**config.mk**
```make
export PLATFORM = ihp-sg13g2
export DESIGN_NAME = pipelined_barrel_shifter_flat
export DESIGN_NICKNAME = d
export VERILOG_FILES = /design/src/rtl/pipelined_barrel_shifter_if.sv /design/src/rtl/pipelined_barrel_shifter.sv /design/src/flat_wrapper.sv
export SDC_FILE = /design/constraint.sdc
export NUM_CORES = 1
export LEC_CHECK = 0
export BUFFER_PORTS_ARGS = -buffer_cell sg13g2_buf_2
export CAP_MARGIN = 10
export CORE_ASPECT_RATIO = 0.8
export CORE_MARGIN = 24
export CORE_UTILIZATION = 35
export DETAILED_ROUTE_END_ITERATION = 8
export MAX_ROUTING_LAYER = Metal4
export PLACE_DENSITY = 0.62
export SYNTH_ARGS = -nofsm -noshare
export SYNTH_HDL_FRONTEND = slang
export SYNTH_SLANG_ARGS = --single-unit
```
**constraint.sdc**
```tcl
create_clock -name CLK -period 1.3 [get_ports CLK]
set_input_delay 0.195 -clock CLK [delete_from_list [all_inputs] [get_ports CLK]]
set_output_delay 0.195 -clock CLK [all_outputs]
set_load 0.02 [all_outputs]
```
**src/rtl/pipelined_barrel_shifter_if.sv**
```systemverilog
// Handshake and data bundle for pipelined_barrel_shifter.
// The master side feeds operands and accepts results; the slave side is the shifter.
interface pipelined_barrel_shifter_if #(
  parameter int unsigned WIDTH = 32,
  parameter int unsigned AMT_W = 5
);
  logic             IN_VALID;
  logic             IN_READY;
  logic [2:0]       SH_MODE;
  logic [AMT_W-1:0] SH_AMT;
  logic [WIDTH-1:0] D_IN;
  logic             OUT_VALID;
  logic             OUT_READY;
  logic [WIDTH-1:0] D_OUT;
  logic             C_OUT;
  logic             Z_OUT;
  logic             ERR_OUT;

  modport master (
    output IN_VALID, SH_MODE, SH_AMT, D_IN, OUT_READY,
    input  IN_READY, OUT_VALID, D_OUT, C_OUT, Z_OUT, ERR_OUT
  );

  modport slave (
    input  IN_VALID, SH_MODE, SH_AMT, D_IN, OUT_READY,
    output IN_READY, OUT_VALID, D_OUT, C_OUT, Z_OUT, ERR_OUT
  );
endinterface

```
**src/rtl/pipelined_barrel_shifter.sv**
```systemverilog
// Pipelined barrel shifter: one power-of-two shift per registered stage,
// LSL/LSR/ASR/ROL/ROR with carry-out, zero and illegal-mode flags.
module pipelined_barrel_shifter #(
  parameter int unsigned WIDTH = 32,
  parameter int unsigned AMT_W = 5
) (
  input logic                  CLK,
  input logic                  RST_N,
  pipelined_barrel_shifter_if.slave bus
);

  typedef enum logic [2:0] {
    MODE_LSL = 3'b000,
    MODE_LSR = 3'b001,
    MODE_ASR = 3'b010,
    MODE_ROL = 3'b011,
    MODE_ROR = 3'b100
  } sh_mode_e;

  if (WIDTH < 8 || WIDTH > 64 || (WIDTH & (WIDTH - 1)) != 0) begin : g_bad_width
    $error("pipelined_barrel_shifter: WIDTH must be a power of two in 8..64");
  end
  if (AMT_W != $clog2(WIDTH)) begin : g_bad_amt_w
    $error("pipelined_barrel_shifter: AMT_W must equal log2(WIDTH)");
  end

  logic [WIDTH-1:0] r_data  [AMT_W];
  logic [2:0]       r_mode  [AMT_W];
  logic [AMT_W-1:0] r_amt   [AMT_W];
  logic             r_carry [AMT_W];
  logic             r_err   [AMT_W];
  logic             r_valid [AMT_W];

  logic [WIDTH-1:0] w_nxt_data  [AMT_W];
  logic [2:0]       w_nxt_mode  [AMT_W];
  logic [AMT_W-1:0] w_nxt_amt   [AMT_W];
  logic             w_nxt_carry [AMT_W];
  logic             w_nxt_err   [AMT_W];
  logic             w_nxt_valid [AMT_W];

  logic w_adv;

  assign w_adv = bus.OUT_READY | ~r_valid[AMT_W-1];

  for (genvar k = 0; k < AMT_W; k++) begin : g_stage
    localparam int unsigned SH = 1 << k;

    logic [WIDTH-1:0] w_d;
    logic [2:0]       w_m;
    logic             w_amt_bit;
    logic             w_c;
    logic             w_e;
    logic [WIDTH-1:0] w_nd;
    logic             w_nc;

    if (k == 0) begin : g_src_in
      assign w_d            = bus.D_IN;
      assign w_m            = bus.SH_MODE;
      assign w_amt_bit      = bus.SH_AMT[k];
      assign w_c            = 1'b0;
      assign w_e            = (bus.SH_MODE > MODE_ROR);
      assign w_nxt_amt[k]   = bus.SH_AMT;
      assign w_nxt_valid[k] = bus.IN_VALID;
    end else begin : g_src_reg
      assign w_d            = r_data[k-1];
      assign w_m            = r_mode[k-1];
      assign w_amt_bit      = r_amt[k-1][k];
      assign w_c            = r_carry[k-1];
      assign w_e            = r_err[k-1];
      assign w_nxt_amt[k]   = r_amt[k-1];
      assign w_nxt_valid[k] = r_valid[k-1];
    end

    // ASR fills from the current MSB; earlier ASR stages already replicated the
    // original sign there, so this equals filling with the original sign bit.
    always_comb begin
      w_nd = w_d;
      w_nc = w_c;
      if (w_amt_bit && !w_e) begin
        case (w_m)
          MODE_LSL: begin
            w_nd = {w_d[WIDTH-SH-1:0], {SH{1'b0}}};
            w_nc = w_d[WIDTH-SH];
          end
          MODE_LSR: begin
            w_nd = {{SH{1'b0}}, w_d[WIDTH-1:SH]};
            w_nc = w_d[SH-1];
          end
          MODE_ASR: begin
            w_nd = {{SH{w_d[WIDTH-1]}}, w_d[WIDTH-1:SH]};
            w_nc = w_d[SH-1];
          end
          MODE_ROL: begin
            w_nd = {w_d[WIDTH-SH-1:0], w_d[WIDTH-1:WIDTH-SH]};
            w_nc = w_d[WIDTH-SH];
          end
          MODE_ROR: begin
            w_nd = {w_d[SH-1:0], w_d[WIDTH-1:SH]};
            w_nc = w_d[SH-1];
          end
          default: begin
            w_nd = w_d;
            w_nc = w_c;
          end
        endcase
      end
    end

    assign w_nxt_data[k]  = w_nd;
    assign w_nxt_carry[k] = w_nc;
    assign w_nxt_mode[k]  = w_m;
    assign w_nxt_err[k]   = w_e;
  end

  always_ff @(posedge CLK) begin
    if (!RST_N) begin
      for (int unsigned k = 0; k < AMT_W; k++) begin
        r_data[k]  <= '0;
        r_mode[k]  <= '0;
        r_amt[k]   <= '0;
        r_carry[k] <= 1'b0;
        r_err[k]   <= 1'b0;
        r_valid[k] <= 1'b0;
      end
    end else if (w_adv) begin
      for (int unsigned k = 0; k < AMT_W; k++) begin
        r_data[k]  <= w_nxt_data[k];
        r_mode[k]  <= w_nxt_mode[k];
        r_amt[k]   <= w_nxt_amt[k];
        r_carry[k] <= w_nxt_carry[k];
        r_err[k]   <= w_nxt_err[k];
        r_valid[k] <= w_nxt_valid[k];
      end
    end
  end

  assign bus.IN_READY  = w_adv;
  assign bus.OUT_VALID = r_valid[AMT_W-1];
  assign bus.D_OUT     = r_data[AMT_W-1];
  assign bus.C_OUT     = r_carry[AMT_W-1];
  assign bus.ERR_OUT   = r_err[AMT_W-1];
  assign bus.Z_OUT     = (r_data[AMT_W-1] == '0);

endmodule

```
**src/flat_wrapper.sv**
```systemverilog
// flat-port wrapper written by rule: the top's interface ports become plain ports
module pipelined_barrel_shifter_flat 
#(
  parameter int unsigned WIDTH = 32,
  parameter int unsigned AMT_W = 5
)
  (CLK, RST_N, bus_IN_VALID, bus_SH_MODE, bus_SH_AMT, bus_D_IN, bus_OUT_READY, bus_IN_READY, bus_OUT_VALID, bus_D_OUT, bus_C_OUT, bus_Z_OUT, bus_ERR_OUT);
  pipelined_barrel_shifter_if #(.WIDTH(WIDTH), .AMT_W(AMT_W)) bus_i ();
  input logic CLK;
  input logic RST_N;
  input wire logic [$bits(bus_i.IN_VALID)-1:0] bus_IN_VALID;
  input wire logic [$bits(bus_i.SH_MODE)-1:0] bus_SH_MODE;
  input wire logic [$bits(bus_i.SH_AMT)-1:0] bus_SH_AMT;
  input wire logic [$bits(bus_i.D_IN)-1:0] bus_D_IN;
  input wire logic [$bits(bus_i.OUT_READY)-1:0] bus_OUT_READY;
  output wire logic [$bits(bus_i.IN_READY)-1:0] bus_IN_READY;
  output wire logic [$bits(bus_i.OUT_VALID)-1:0] bus_OUT_VALID;
  output wire logic [$bits(bus_i.D_OUT)-1:0] bus_D_OUT;
  output wire logic [$bits(bus_i.C_OUT)-1:0] bus_C_OUT;
  output wire logic [$bits(bus_i.Z_OUT)-1:0] bus_Z_OUT;
  output wire logic [$bits(bus_i.ERR_OUT)-1:0] bus_ERR_OUT;
  assign bus_i.IN_VALID = bus_IN_VALID;
  assign bus_i.SH_MODE = bus_SH_MODE;
  assign bus_i.SH_AMT = bus_SH_AMT;
  assign bus_i.D_IN = bus_D_IN;
  assign bus_i.OUT_READY = bus_OUT_READY;
  assign bus_IN_READY = bus_i.IN_READY;
  assign bus_OUT_VALID = bus_i.OUT_VALID;
  assign bus_D_OUT = bus_i.D_OUT;
  assign bus_C_OUT = bus_i.C_OUT;
  assign bus_Z_OUT = bus_i.Z_OUT;
  assign bus_ERR_OUT = bus_i.ERR_OUT;
  pipelined_barrel_shifter #(.WIDTH(WIDTH), .AMT_W(AMT_W)) u_core (.CLK(CLK), .RST_N(RST_N), .bus(bus_i));
endmodule
```
==> results of run 1 <==
## synthesized netlist by cell type, types with 2 or more instances
library cell	instances
nor4_1	8
xnor2_1	3
buf_8	6
and4_1	18
a22oi_1	35
buf_2	58
o21ai_1	205
a221oi_1	130
nor2_1	14
dfrbpq_1	197
nand2_1	108
nand3_1	88
nand4_1	2
buf_4	24
inv_1	17
nor2b_1	9
nand2_2	4
buf_1	59
xor2_1	5
a21o_1	4
nor3_1	9
and2_1	22
inv_2	2
mux2_1	18
and3_1	7
nand2b_1	14
a21oi_1	171
## cell usage in the layout, fill, tap and decap left out, types with 2 or more instances in the layout
| master | count |
|---|---|
| dfrbpq_2 | 3 |
| nor4_1 | 3 |
| nand3_1 | 88 |
| buf_16 | 16 |
| nor2b_1 | 6 |
| dfrbpq_1 | 194 |
| buf_8 | 49 |
| mux2_1 | 17 |
| nand2_1 | 108 |
| buf_4 | 9 |
| and3_1 | 6 |
| nor4_2 | 5 |
| a21o_1 | 4 |
| a221oi_1 | 130 |
| buf_2 | 114 |
| nor2b_2 | 4 |
| xnor2_1 | 3 |
| nor2_1 | 14 |
| nand2_2 | 4 |
| o21ai_1 | 205 |
| nand4_1 | 2 |
| and2_1 | 22 |
| nor3_1 | 9 |
| and4_1 | 18 |
| a21oi_1 | 171 |
| nand2b_1 | 14 |
| buf_1 | 167 |
| xor2_1 | 5 |
| dlygate4sd3_1 | 7 |
| inv_1 | 22 |
| inv_2 | 2 |
| a22oi_1 | 35 |
| tiehi | 197 |
## power breakdown
| group | internal (µW) | switching [µW] |
|---|---|---|
| clock | 3670 | 1910 |
| combinational | 415 | 646 |
| sequential | 8550 | 239 |
## cell families (layout without fill, tap and decap cells)
logic type             count (synthesis)  in the layout  share of synthesized area [%]
buffers and inverters                167            386                           7.92
multiplexers                          18             18                           1.62
other                                  1            197                         0.0360
AND/OR/NAND/NOR                      308            308                           13.6
flip-flops                           197            197                           47.9
AO/OA/AOI/OAI                        545            545                           28.4
XOR/XNOR                               8              8                          0.576
## metal layers
layer | vias to the layer above | wire length (µm) | global-route usage [%]
Metal1 | 5469 | - | -
Metal2 | 4933 | 24000 | 17.5
Metal4 | 0 | 1390 | 0.0614
Metal5 | - | 0 | -
Metal3 | 278 | 23500 | 13.6
## flip-flops by register name, indices dropped and copies added, names as in the netlist
register,count
u_core.r_mode,12
u_core.r_data,160
u_core.r_err,5
u_core.r_valid,5
u_core.r_carry,5
u_core.r_amt,10
## per-stage QoR
stage,std cells,cell area (µm²)
floorplan,1440,21600
global placement,1593,22800
detailed placement,1594,22800
CTS,1658,24500
global route,1659,24600
finish,1659,24600
## tightest hold or removal path, stage by stage
cell	delay [ns]
buf_2	0.09
nand2_1	0.05
a21oi_1	0.06
## what timing repair did
action,in CTS,in global routing
endpoints found under the hold margin,7,0
resized for setup,10,9
pin swaps,3,6
cloned,0,0
hold buffers,7,0
setup buffers,3,1
endpoints found under the setup margin,2,35
## how the worst min path moves through the flow
| stage | to | slack [ns] | depth (start not counted) |
|---|---|---|---|
| finish | u_core.r_mode[0][2]$_SDFFCE_PN0P_ | 0.05 | 3 |
| global route | u_core.r_data[0][26]$_SDFFCE_PN0P_ | 0.02 | 3 |
| CTS | u_core.r_mode[0][2]$_SDFFCE_PN0P_ | 0.02 | 3 |
| detailed placement | u_core.r_valid[0][2]$_SDFFCE_PN0P_ | 0.29 | 2 |
| global placement | u_core.r_amt[0][1]$_SDFFCE_PN0P_ | 0.28 | 2 |
| floorplan | u_core.r_carry[0][0]$_SDFFCE_PN0P_ | 0.26 | 2 |
## final cells by class
class | instances | area [µm²] | share of cell area [%]
Clock buffer | 49 | 1500 | 6.12
Tie cell | 197 | 1430 | 5.82
Sequential cell | 197 | 9660 | 39.3
Clock inverter | 5 | 27.2 | 0.111
Timing Repair Buffer | 313 | 2870 | 11.7
Inverter | 19 | 107 | 0.436
Multi-Input combinational cell | 879 | 8980 | 36.5
==> flow_summary.toml, run 1 <==
[critical_path]
crit_fanout = 3
r2r_cells = 5
critPathMaxStageDelay_ns = 0.22
startpoint_type = "register"
cpMaxStageDelayCell = "dfrbpq_1"
reg2reg_from = "u_core.r_mode[0][6]$_SDFFCE_PN0P_"
crit_type = "register to primary output"
path_buf_inv = 1
crit_family = "simple AND/OR/NAND/NOR gates"
worstPathCellList = "nor4_1, nand4_1, nor2_1, buf_2"
cp.arrival_ns = 1.13
r2r_end = "u_core.r_data[3][16]$_SDFFCE_PN0P_"
rrSetupSlack_ns = 0.03
path_depth = 4
critPathLaunch = "u_core.r_data[4][25]$_SDFFCE_PN0P_"
crit_required_ns = 1.11
endpoint = "bus_Z_OUT"
end_kind = "primary output"

[cts]
cts_tree = "done"
clock_sinks = 197
path_clk_slew_ns = 0.03
cts.path.max_buffers = 3
clockRootBuffer = "buf_8"
numCtsBuffers = 49
clk_latency_ns = 0.38
h-tree-depth = 5

[sta]
setup_viol = 1
max_freq_mhz = 754
grt_setup_unrepaired = "yes"
relSlewSlack_pct = 87.0
setup_ws_ns = -0.0257
tightest_slew_ns = 0.326
drv_fanout = 1
fin_skew_ns = 0.00825
drv_slew = 0
fin_tns_setup_ns = -0.0257
period_share_pct = 102
finalHoldViolations = 0
fin_hold_ws_ns = 0.0535
fin_crit_ns = 1.33

[run_status]
violations = "fanout limit, setup timing"
status = "finished with violations"

[logic_synthesis]
syn_area_mm2 = 0.0202
synth.largest_area_cell = "dfrbpq_1"
ys_types = 34
syn_area_per_cell_um2 = 16.2
synthFlopType = "dfrbpq_1"
ys_ff_latch = 197
syn_inst = 1244
synth_area_leaders = "dfrbpq_1 (48%), a221oi_1 (9.4%), o21ai_1 (9.2%)"
yosysTopAreaCellShare_pct = 47.9
seq_area_frac_synth_pct = 47.9
yosys_warnings = 1

[job]
maxCapViolCount = 0

[grt]
grt_max_degree = 17
grt_antenna_before_repair = 0
grt_remaining_overflow = 0
grt_first_pass_wirelength_um = 76000
grt_pass1_vias = 11230
grt_usage_pct = 10.6

[final_layout]
n_antenna_cell = 0
drive_gt1_share_pct = 12.7
nets = 1700
fillers = 3525
utilization_pct = 43.3
areaGrowthSynthToFinish_pct = 21.8

[power]
ir_drop_uv = 15300
p_leak_uw = 2.13
power_uw = 15400
powerDensity_mw_per_mm2 = 628

[routing]
vias = 10680
drtPass1Iterations = 4
vias_per_cell = 6.44
drtAntennaViolNets = 0
route.detailed.drc = 0
drt_iter0_markers = 679
wl_um = 48900
wl_per_cell_um = 29.5

[floorplan]
core_mm2 = 0.0568
die_area_mm2 = 0.0831
die_w_um = 316
ios = 81
rows = 56
nWellTaps = 0
die_h_um = 263
start_util_pct = 35.5

[place]
portBuffers = 80
dp_hpwl_um = 38500
preCtsSetupSlack_ns = -0.0192
gp_congestion = 0.607

[hold_path]
hold_start = "bus_SH_MODE[2]"
min_path_type = "primary input to register"
Power figures use the tool's default switching activity.
==> run 2: changes to the inputs <==
- MAX_ROUTING_LAYER: Metal4 -> unset
==> flow_summary.toml, run 2 (synthesis results as in run 1) <==
[run_status]
status = "finished with violations"
violations = "fanout limit, setup timing"

[floorplan]
die_area_mm2 = 0.0831
rows = 56
core_mm2 = 0.0568
die_h_um = 263
nWellTaps = 0
ios = 81
die_w_um = 316
start_util_pct = 35.5

[critical_path]
crit_required_ns = 1.11
startpoint_type = "register"
crit_fanout = 3
r2r_cells = 5
crit_type = "register to primary output"
cp.arrival_ns = 1.13
end_kind = "primary output"

[sta]
fin_crit_ns = 1.33
max_freq_mhz = 754
setup_viol = 1
setup_ws_ns = -0.0255
fin_hold_ws_ns = 0.0534
grt_setup_unrepaired = "yes"
finalHoldViolations = 0
drv_slew = 0
drv_fanout = 1
relSlewSlack_pct = 86.7
tightest_slew_ns = 0.333
period_share_pct = 102
fin_skew_ns = 0.00934

[grt]
grt_antenna_before_repair = 0
grt_first_pass_wirelength_um = 75800
grt_remaining_overflow = 0
grt_pass1_vias = 11180
grt_max_degree = 17
grt_usage_pct = 7.70

[power]
ir_drop_uv = 15300
switching_share_pct = 18.1
seqPwrFrac_pct = 57.0
p_leak_uw = 2.12
p_switching_uw = 2800
power_uw = 15400
powerDensity_mw_per_mm2 = 628
clkPwrFrac_pct = 36.2
p_int_uw = 12600
power_frac_comb_pct = 6.9

[final_layout]
n_antenna_cell = 0
largestRegisters = "u_core.r_data (160), u_core.r_mode (12), u_core.r_amt (10)"
fillers = 3525
areaGrowthSynthToFinish_pct = 21.9
drive_gt1_share_pct = 12.8
regMostFlops = "u_core.r_data"
final_common_cell = "o21ai_1"
largest_register_ffs = 160
nets = 1701
layout_common_cells = "o21ai_1 (205), tiehi (197), dfrbpq_1 (193), a21oi_1 (171), buf_1 (168)"

[routing]
vias = 10712
drtAntennaViolNets = 0
drtPass1Iterations = 5
wl_um = 48900
wl_per_cell_um = 29.5
drt_iter0_markers = 630
route.detailed.drc = 0
vias_per_cell = 6.45

[place]
portBuffers = 80
dp_hpwl_um = 38500
gp_congestion = 0.493

[cts]
clockRootBuffer = "buf_8"
h-tree-depth = 5
numCtsBuffers = 49
cts_tree = "done"
clk_latency_ns = 0.38
path_clk_slew_ns = 0.03
clock_sinks = 197
cts.path.max_buffers = 3

[job]
maxCapViolCount = 0

[hold_path]
min_path_cells = 3
min_path_type = "primary input to register"
==> run 2: repair_timing <==
| item | CTS | global route |
|---|---|---|
| pin swaps | 3 | 7 |
| setup buffers | 3 | 2 |
| hold buffers | 7 | 0 |
| gates resized for setup | 10 | 11 |
| endpoints found under the setup margin | 2 | 36 |
| endpoints found under the hold margin | 7 | 0 |
==> run 2: worst paths after layout <==
check                                                   startpoint                            endpoint  slack [ns]
worst max-delay path            u_core.r_data[4][25]$_SDFFCE_PN0P_                           bus_Z_OUT       -0.03
worst min register to register  u_core.r_valid[0][2]$_SDFFCE_PN0P_  u_core.r_valid[0][2]$_SDFFCE_PN0P_        0.29
worst max register to register   u_core.r_mode[0][6]$_SDFFCE_PN0P_  u_core.r_data[3][16]$_SDFFCE_PN0P_        0.06
worst min-delay path                                bus_SH_MODE[2]   u_core.r_mode[0][2]$_SDFFCE_PN0P_        0.05
==> run 2: layout make-up <==
class                           instances  area [µm²]  share of cell area, %
Timing Repair Buffer                  314        2880                   11.7
Clock inverter                          5        27.2                  0.111
Tie cell                              197        1430                   5.82
Multi-Input combinational cell        879        8980                   36.5
Clock buffer                           49        1500                   6.12
Sequential cell                       197        9660                   39.3
Inverter                               19         107                  0.435
==> run 2: layer usage <==
metal   vias up  global-route usage (%)  wire length [µm]
Metal1     5467                       -                 -
Metal5        -                       0                21
Metal4        4                   0.148              1470
Metal3      309                    13.6             23500
Metal2     4932                    17.4             24000
==> run 2: power by group through the flow <==
stage          clock network [µW]  logic, µW  registers [µW]
3_3_place_gp                    0        996            8860
4_1_cts                      5650       1040            8790
5_1_grt                      5900       1180            8820
2_1_floorplan                   0        720            8740
6_report                     5580       1060            8790
3_5_place_dp                    0       1010            8860
==> run 2: metrics by stage <==
step	util (%)	TNS [ns]	area [µm²]	setup WS, ns	std cells
floorplan	-	0	21600	0.270	1440
global placement	40.1	0	22800	0.0770	1593
detailed placement	40.1	-0.0391	22800	-0.0192	1594
CTS	43.2	-0.0525	24500	-0.0525	1658
global route	43.3	-0.130	24600	-0.130	1660
finish	43.3	-0.0255	24600	-0.0255	1660
==> run 2: worst max-delay path: stages (launching register included) <==
cell      delay, ns
dfrbpq_1       0.22
nor4_1         0.18
nand4_1        0.16
nor2_1         0.09
buf_2          0.11
==> run 3: changes to the inputs <==
- ABC_AREA: unset -> 1
- PLACE_DENSITY: 0.62 -> 0.61
- clock period: 1.3 -> 1.4 ns (I/O delays scaled with it)
==> flow_summary.toml, run 3 <==
[final_layout]
regMostFlops = "u_core.r_data"
largestRegisters = "u_core.r_data (160), u_core.r_mode (12), u_core.r_amt (10)"
final_common_cell = "nand2_1"
largest_register_ffs = 160
utilization_pct = 44.5
final_cells = 2179
areaGrowthSynthToFinish_pct = 23.9
layout_common_cells = "nand2_1 (893), tiehi (197), dfrbpq_1 (194), buf_1 (165), nand3_1 (159)"
nets = 2220
drive_gt1_share_pct = 10.0
n_antenna_cell = 0

[floorplan]
rows = 58
nWellTaps = 0
die_h_um = 273
die_w_um = 329
core_mm2 = 0.0615
ios = 81
die_area_mm2 = 0.0896
start_util_pct = 35.9

[grt]
grt_antenna_before_repair = 0
grt_first_pass_wirelength_um = 76300
grt_usage_pct = 7.11
grt_pass1_vias = 12400
grt_remaining_overflow = 0
grt_max_degree = 17

[sta]
setup_ws_ns = 0.0467
drv_fanout = 1
relSlewSlack_pct = 74.5
grt_setup_unrepaired = "yes"
fin_skew_ns = 0.0103
fin_tns_setup_ns = 0
fin_crit_ns = 1.35
period_share_pct = 96.7
max_freq_mhz = 739
drv_slew = 0
tightest_slew_ns = 0.639
setup_viol = 0
finalHoldViolations = 0

[logic_synthesis]
syn_area_mm2 = 0.0221
seq_area_frac_synth_pct = 43.7
synth_common_cells = "nand2_1 (893), dfrbpq_1 (197), nand3_1 (159)"
synth_area_leaders = "dfrbpq_1 (44%), nand2_1 (29%), nand3_1 (6.5%)"
ys_types = 24
yosysTopAreaCellShare_pct = 43.7
yosys_warnings = 1
syn_inst = 1751
synthFlopType = "dfrbpq_1"
syn_area_per_cell_um2 = 12.6
yosysMostFrequentCell = "nand2_1"
ys_ff_latch = 197
synth.largest_area_cell = "dfrbpq_1"

[critical_path]
rrSetupSlack_ns = 0.08
cpMaxStageDelayCell = "nor4_2"
startpoint_type = "register"
critPathMaxStageDelay_ns = 0.21
worstPathCellList = "nor4_2, nand4_1, nor4_2, buf_2"
crit_type = "register to primary output"
crit_fanout = 3
r2r_end = "u_core.r_data[3][24]$_SDFFCE_PN0P_"
path_buf_inv = 1
end_kind = "primary output"
cp.arrival_ns = 1.14
r2r_cells = 7
crit_top_cell = "nor4_2"
reg2reg_from = "u_core.r_mode[0][8]$_SDFFCE_PN0P_"
crit_required_ns = 1.19
crit_family = "simple AND/OR/NAND/NOR gates"

[job]
maxCapViolCount = 0

[power]
ir_drop_uv = 42800
p_leak_uw = 2.25
powerDensity_mw_per_mm2 = 600

[cts]
numCtsBuffers = 49
cts_tree = "done"
cts.path.max_buffers = 3
hold_buffers = 0
clk_latency_ns = 0.30
clock_sinks = 197
clockRootBuffer = "buf_16"
h-tree-depth = 5
path_clk_slew_ns = 0.02

[place]
portBuffers = 80
placed_cells = 2124
preCtsSetupSlack_ns = 0.0303
gp_congestion = 0.499
dp_hpwl_um = 38900

[hold_path]
hold_start = "bus_IN_VALID"
holdPathEnd = "u_core.r_valid[0][0]$_SDFFCE_PN0P_"
min_path_cells = 3
min_path_type = "primary input to register"

[routing]
route.detailed.drc = 0
vias_per_cell = 5.40
vias = 11765
drtAntennaViolNets = 0
wl_per_cell_um = 22.2
drtPass1Iterations = 5
wl_um = 48300
drt_iter0_markers = 511

[run_status]
status = "finished with violations"
violations = "fanout limit"
==> run 3: per-stage QoR <==
step	total power, µW	hold WS [ns]	cell area, µm²
2_1_floorplan	8890	0.266	23500
3_3_place_gp	9310	0.275	25000
3_5_place_dp	9320	0.277	25000
4_1_cts	16500	0.0345	27300
5_1_grt	16900	0.0567	27300
6_report	16400	0.0826	27300
==> run 3: repair_timing <==
action	in CTS	in global routing
pin swaps	4	4
resized for setup	5	2
setup endpoints to repair	1	1
setup buffers	0	1
gates cloned	0	0
==> run 3: cell families (layout without fill, tap and decap cells) <==
family | Yosys count | count (layout) | synth area share (%)
AOI/OAI and AO/OA | 235 | 235 | 9.69
xor gates and xnor gates | 1 | 1 | 0.0658
buffers and inverters | 191 | 423 | 7.45
DFF | 197 | 197 | 43.7
other | 1 | 197 | 0.0329
and+or+nand+nor | 1126 | 1126 | 39.0
==> run 3: how the worst max path moves through the flow <==
stage | cells past startpoint | endpoint | startpoint | slack, ns
after floorplan | 8 | u_core.r_mode[0][10]$_SDFFCE_PN0P_ | u_core.r_valid[0][4]$_SDFFCE_PN0P_ | 0.35
after global placement | 9 | u_core.r_data[0][11]$_SDFFCE_PN0P_ | bus_SH_MODE[1] | 0.07
after detailed placement | 9 | u_core.r_data[0][11]$_SDFFCE_PN0P_ | bus_SH_MODE[1] | 0.03
after CTS | 4 | bus_Z_OUT | u_core.r_data[4][0]$_SDFFCE_PN0P_ | 0.0008
after global routing | 4 | bus_Z_OUT | u_core.r_data[4][30]$_SDFFCE_PN0P_ | -0.03
final | 4 | bus_Z_OUT | u_core.r_data[4][30]$_SDFFCE_PN0P_ | 0.05
==> run 3: metal layers <==
metal   vias up  share of wire (%)  GRT usage (%)  wire [µm]
Metal5        -              0.046              0         22
Metal1     6387                  -              -          -
Metal3      219                 52           13.5      25200
Metal2     5155                 46           14.9      22100
Metal4        4                2.1          0.135       1010
==> run 3: worst min-delay path, stage by stage <==
cell	delay [ns]
buf_2	0.06
nand2_1	0.03
o21ai_1	0.04
==> run 3: power breakdown <==
| part | internal [µW] | total (µW) | switching [µW] |
|---|---|---|---|
| Clock | 5080 | 7120 | 2040 |
| Combinational | 436 | 1150 | 713 |
| Sequential | 7950 | 8140 | 192 |
==> run 3: area by class of cell <==
type	count	area [µm²]
Sequential cell	197	9660
Clock buffer	49	2220
Clock inverter	5	27.2
Inverter	65	385
Timing Repair Buffer	304	2820
Tie cell	197	1430
Fill cell	3902	34100
Multi-Input combinational cell	1362	10800
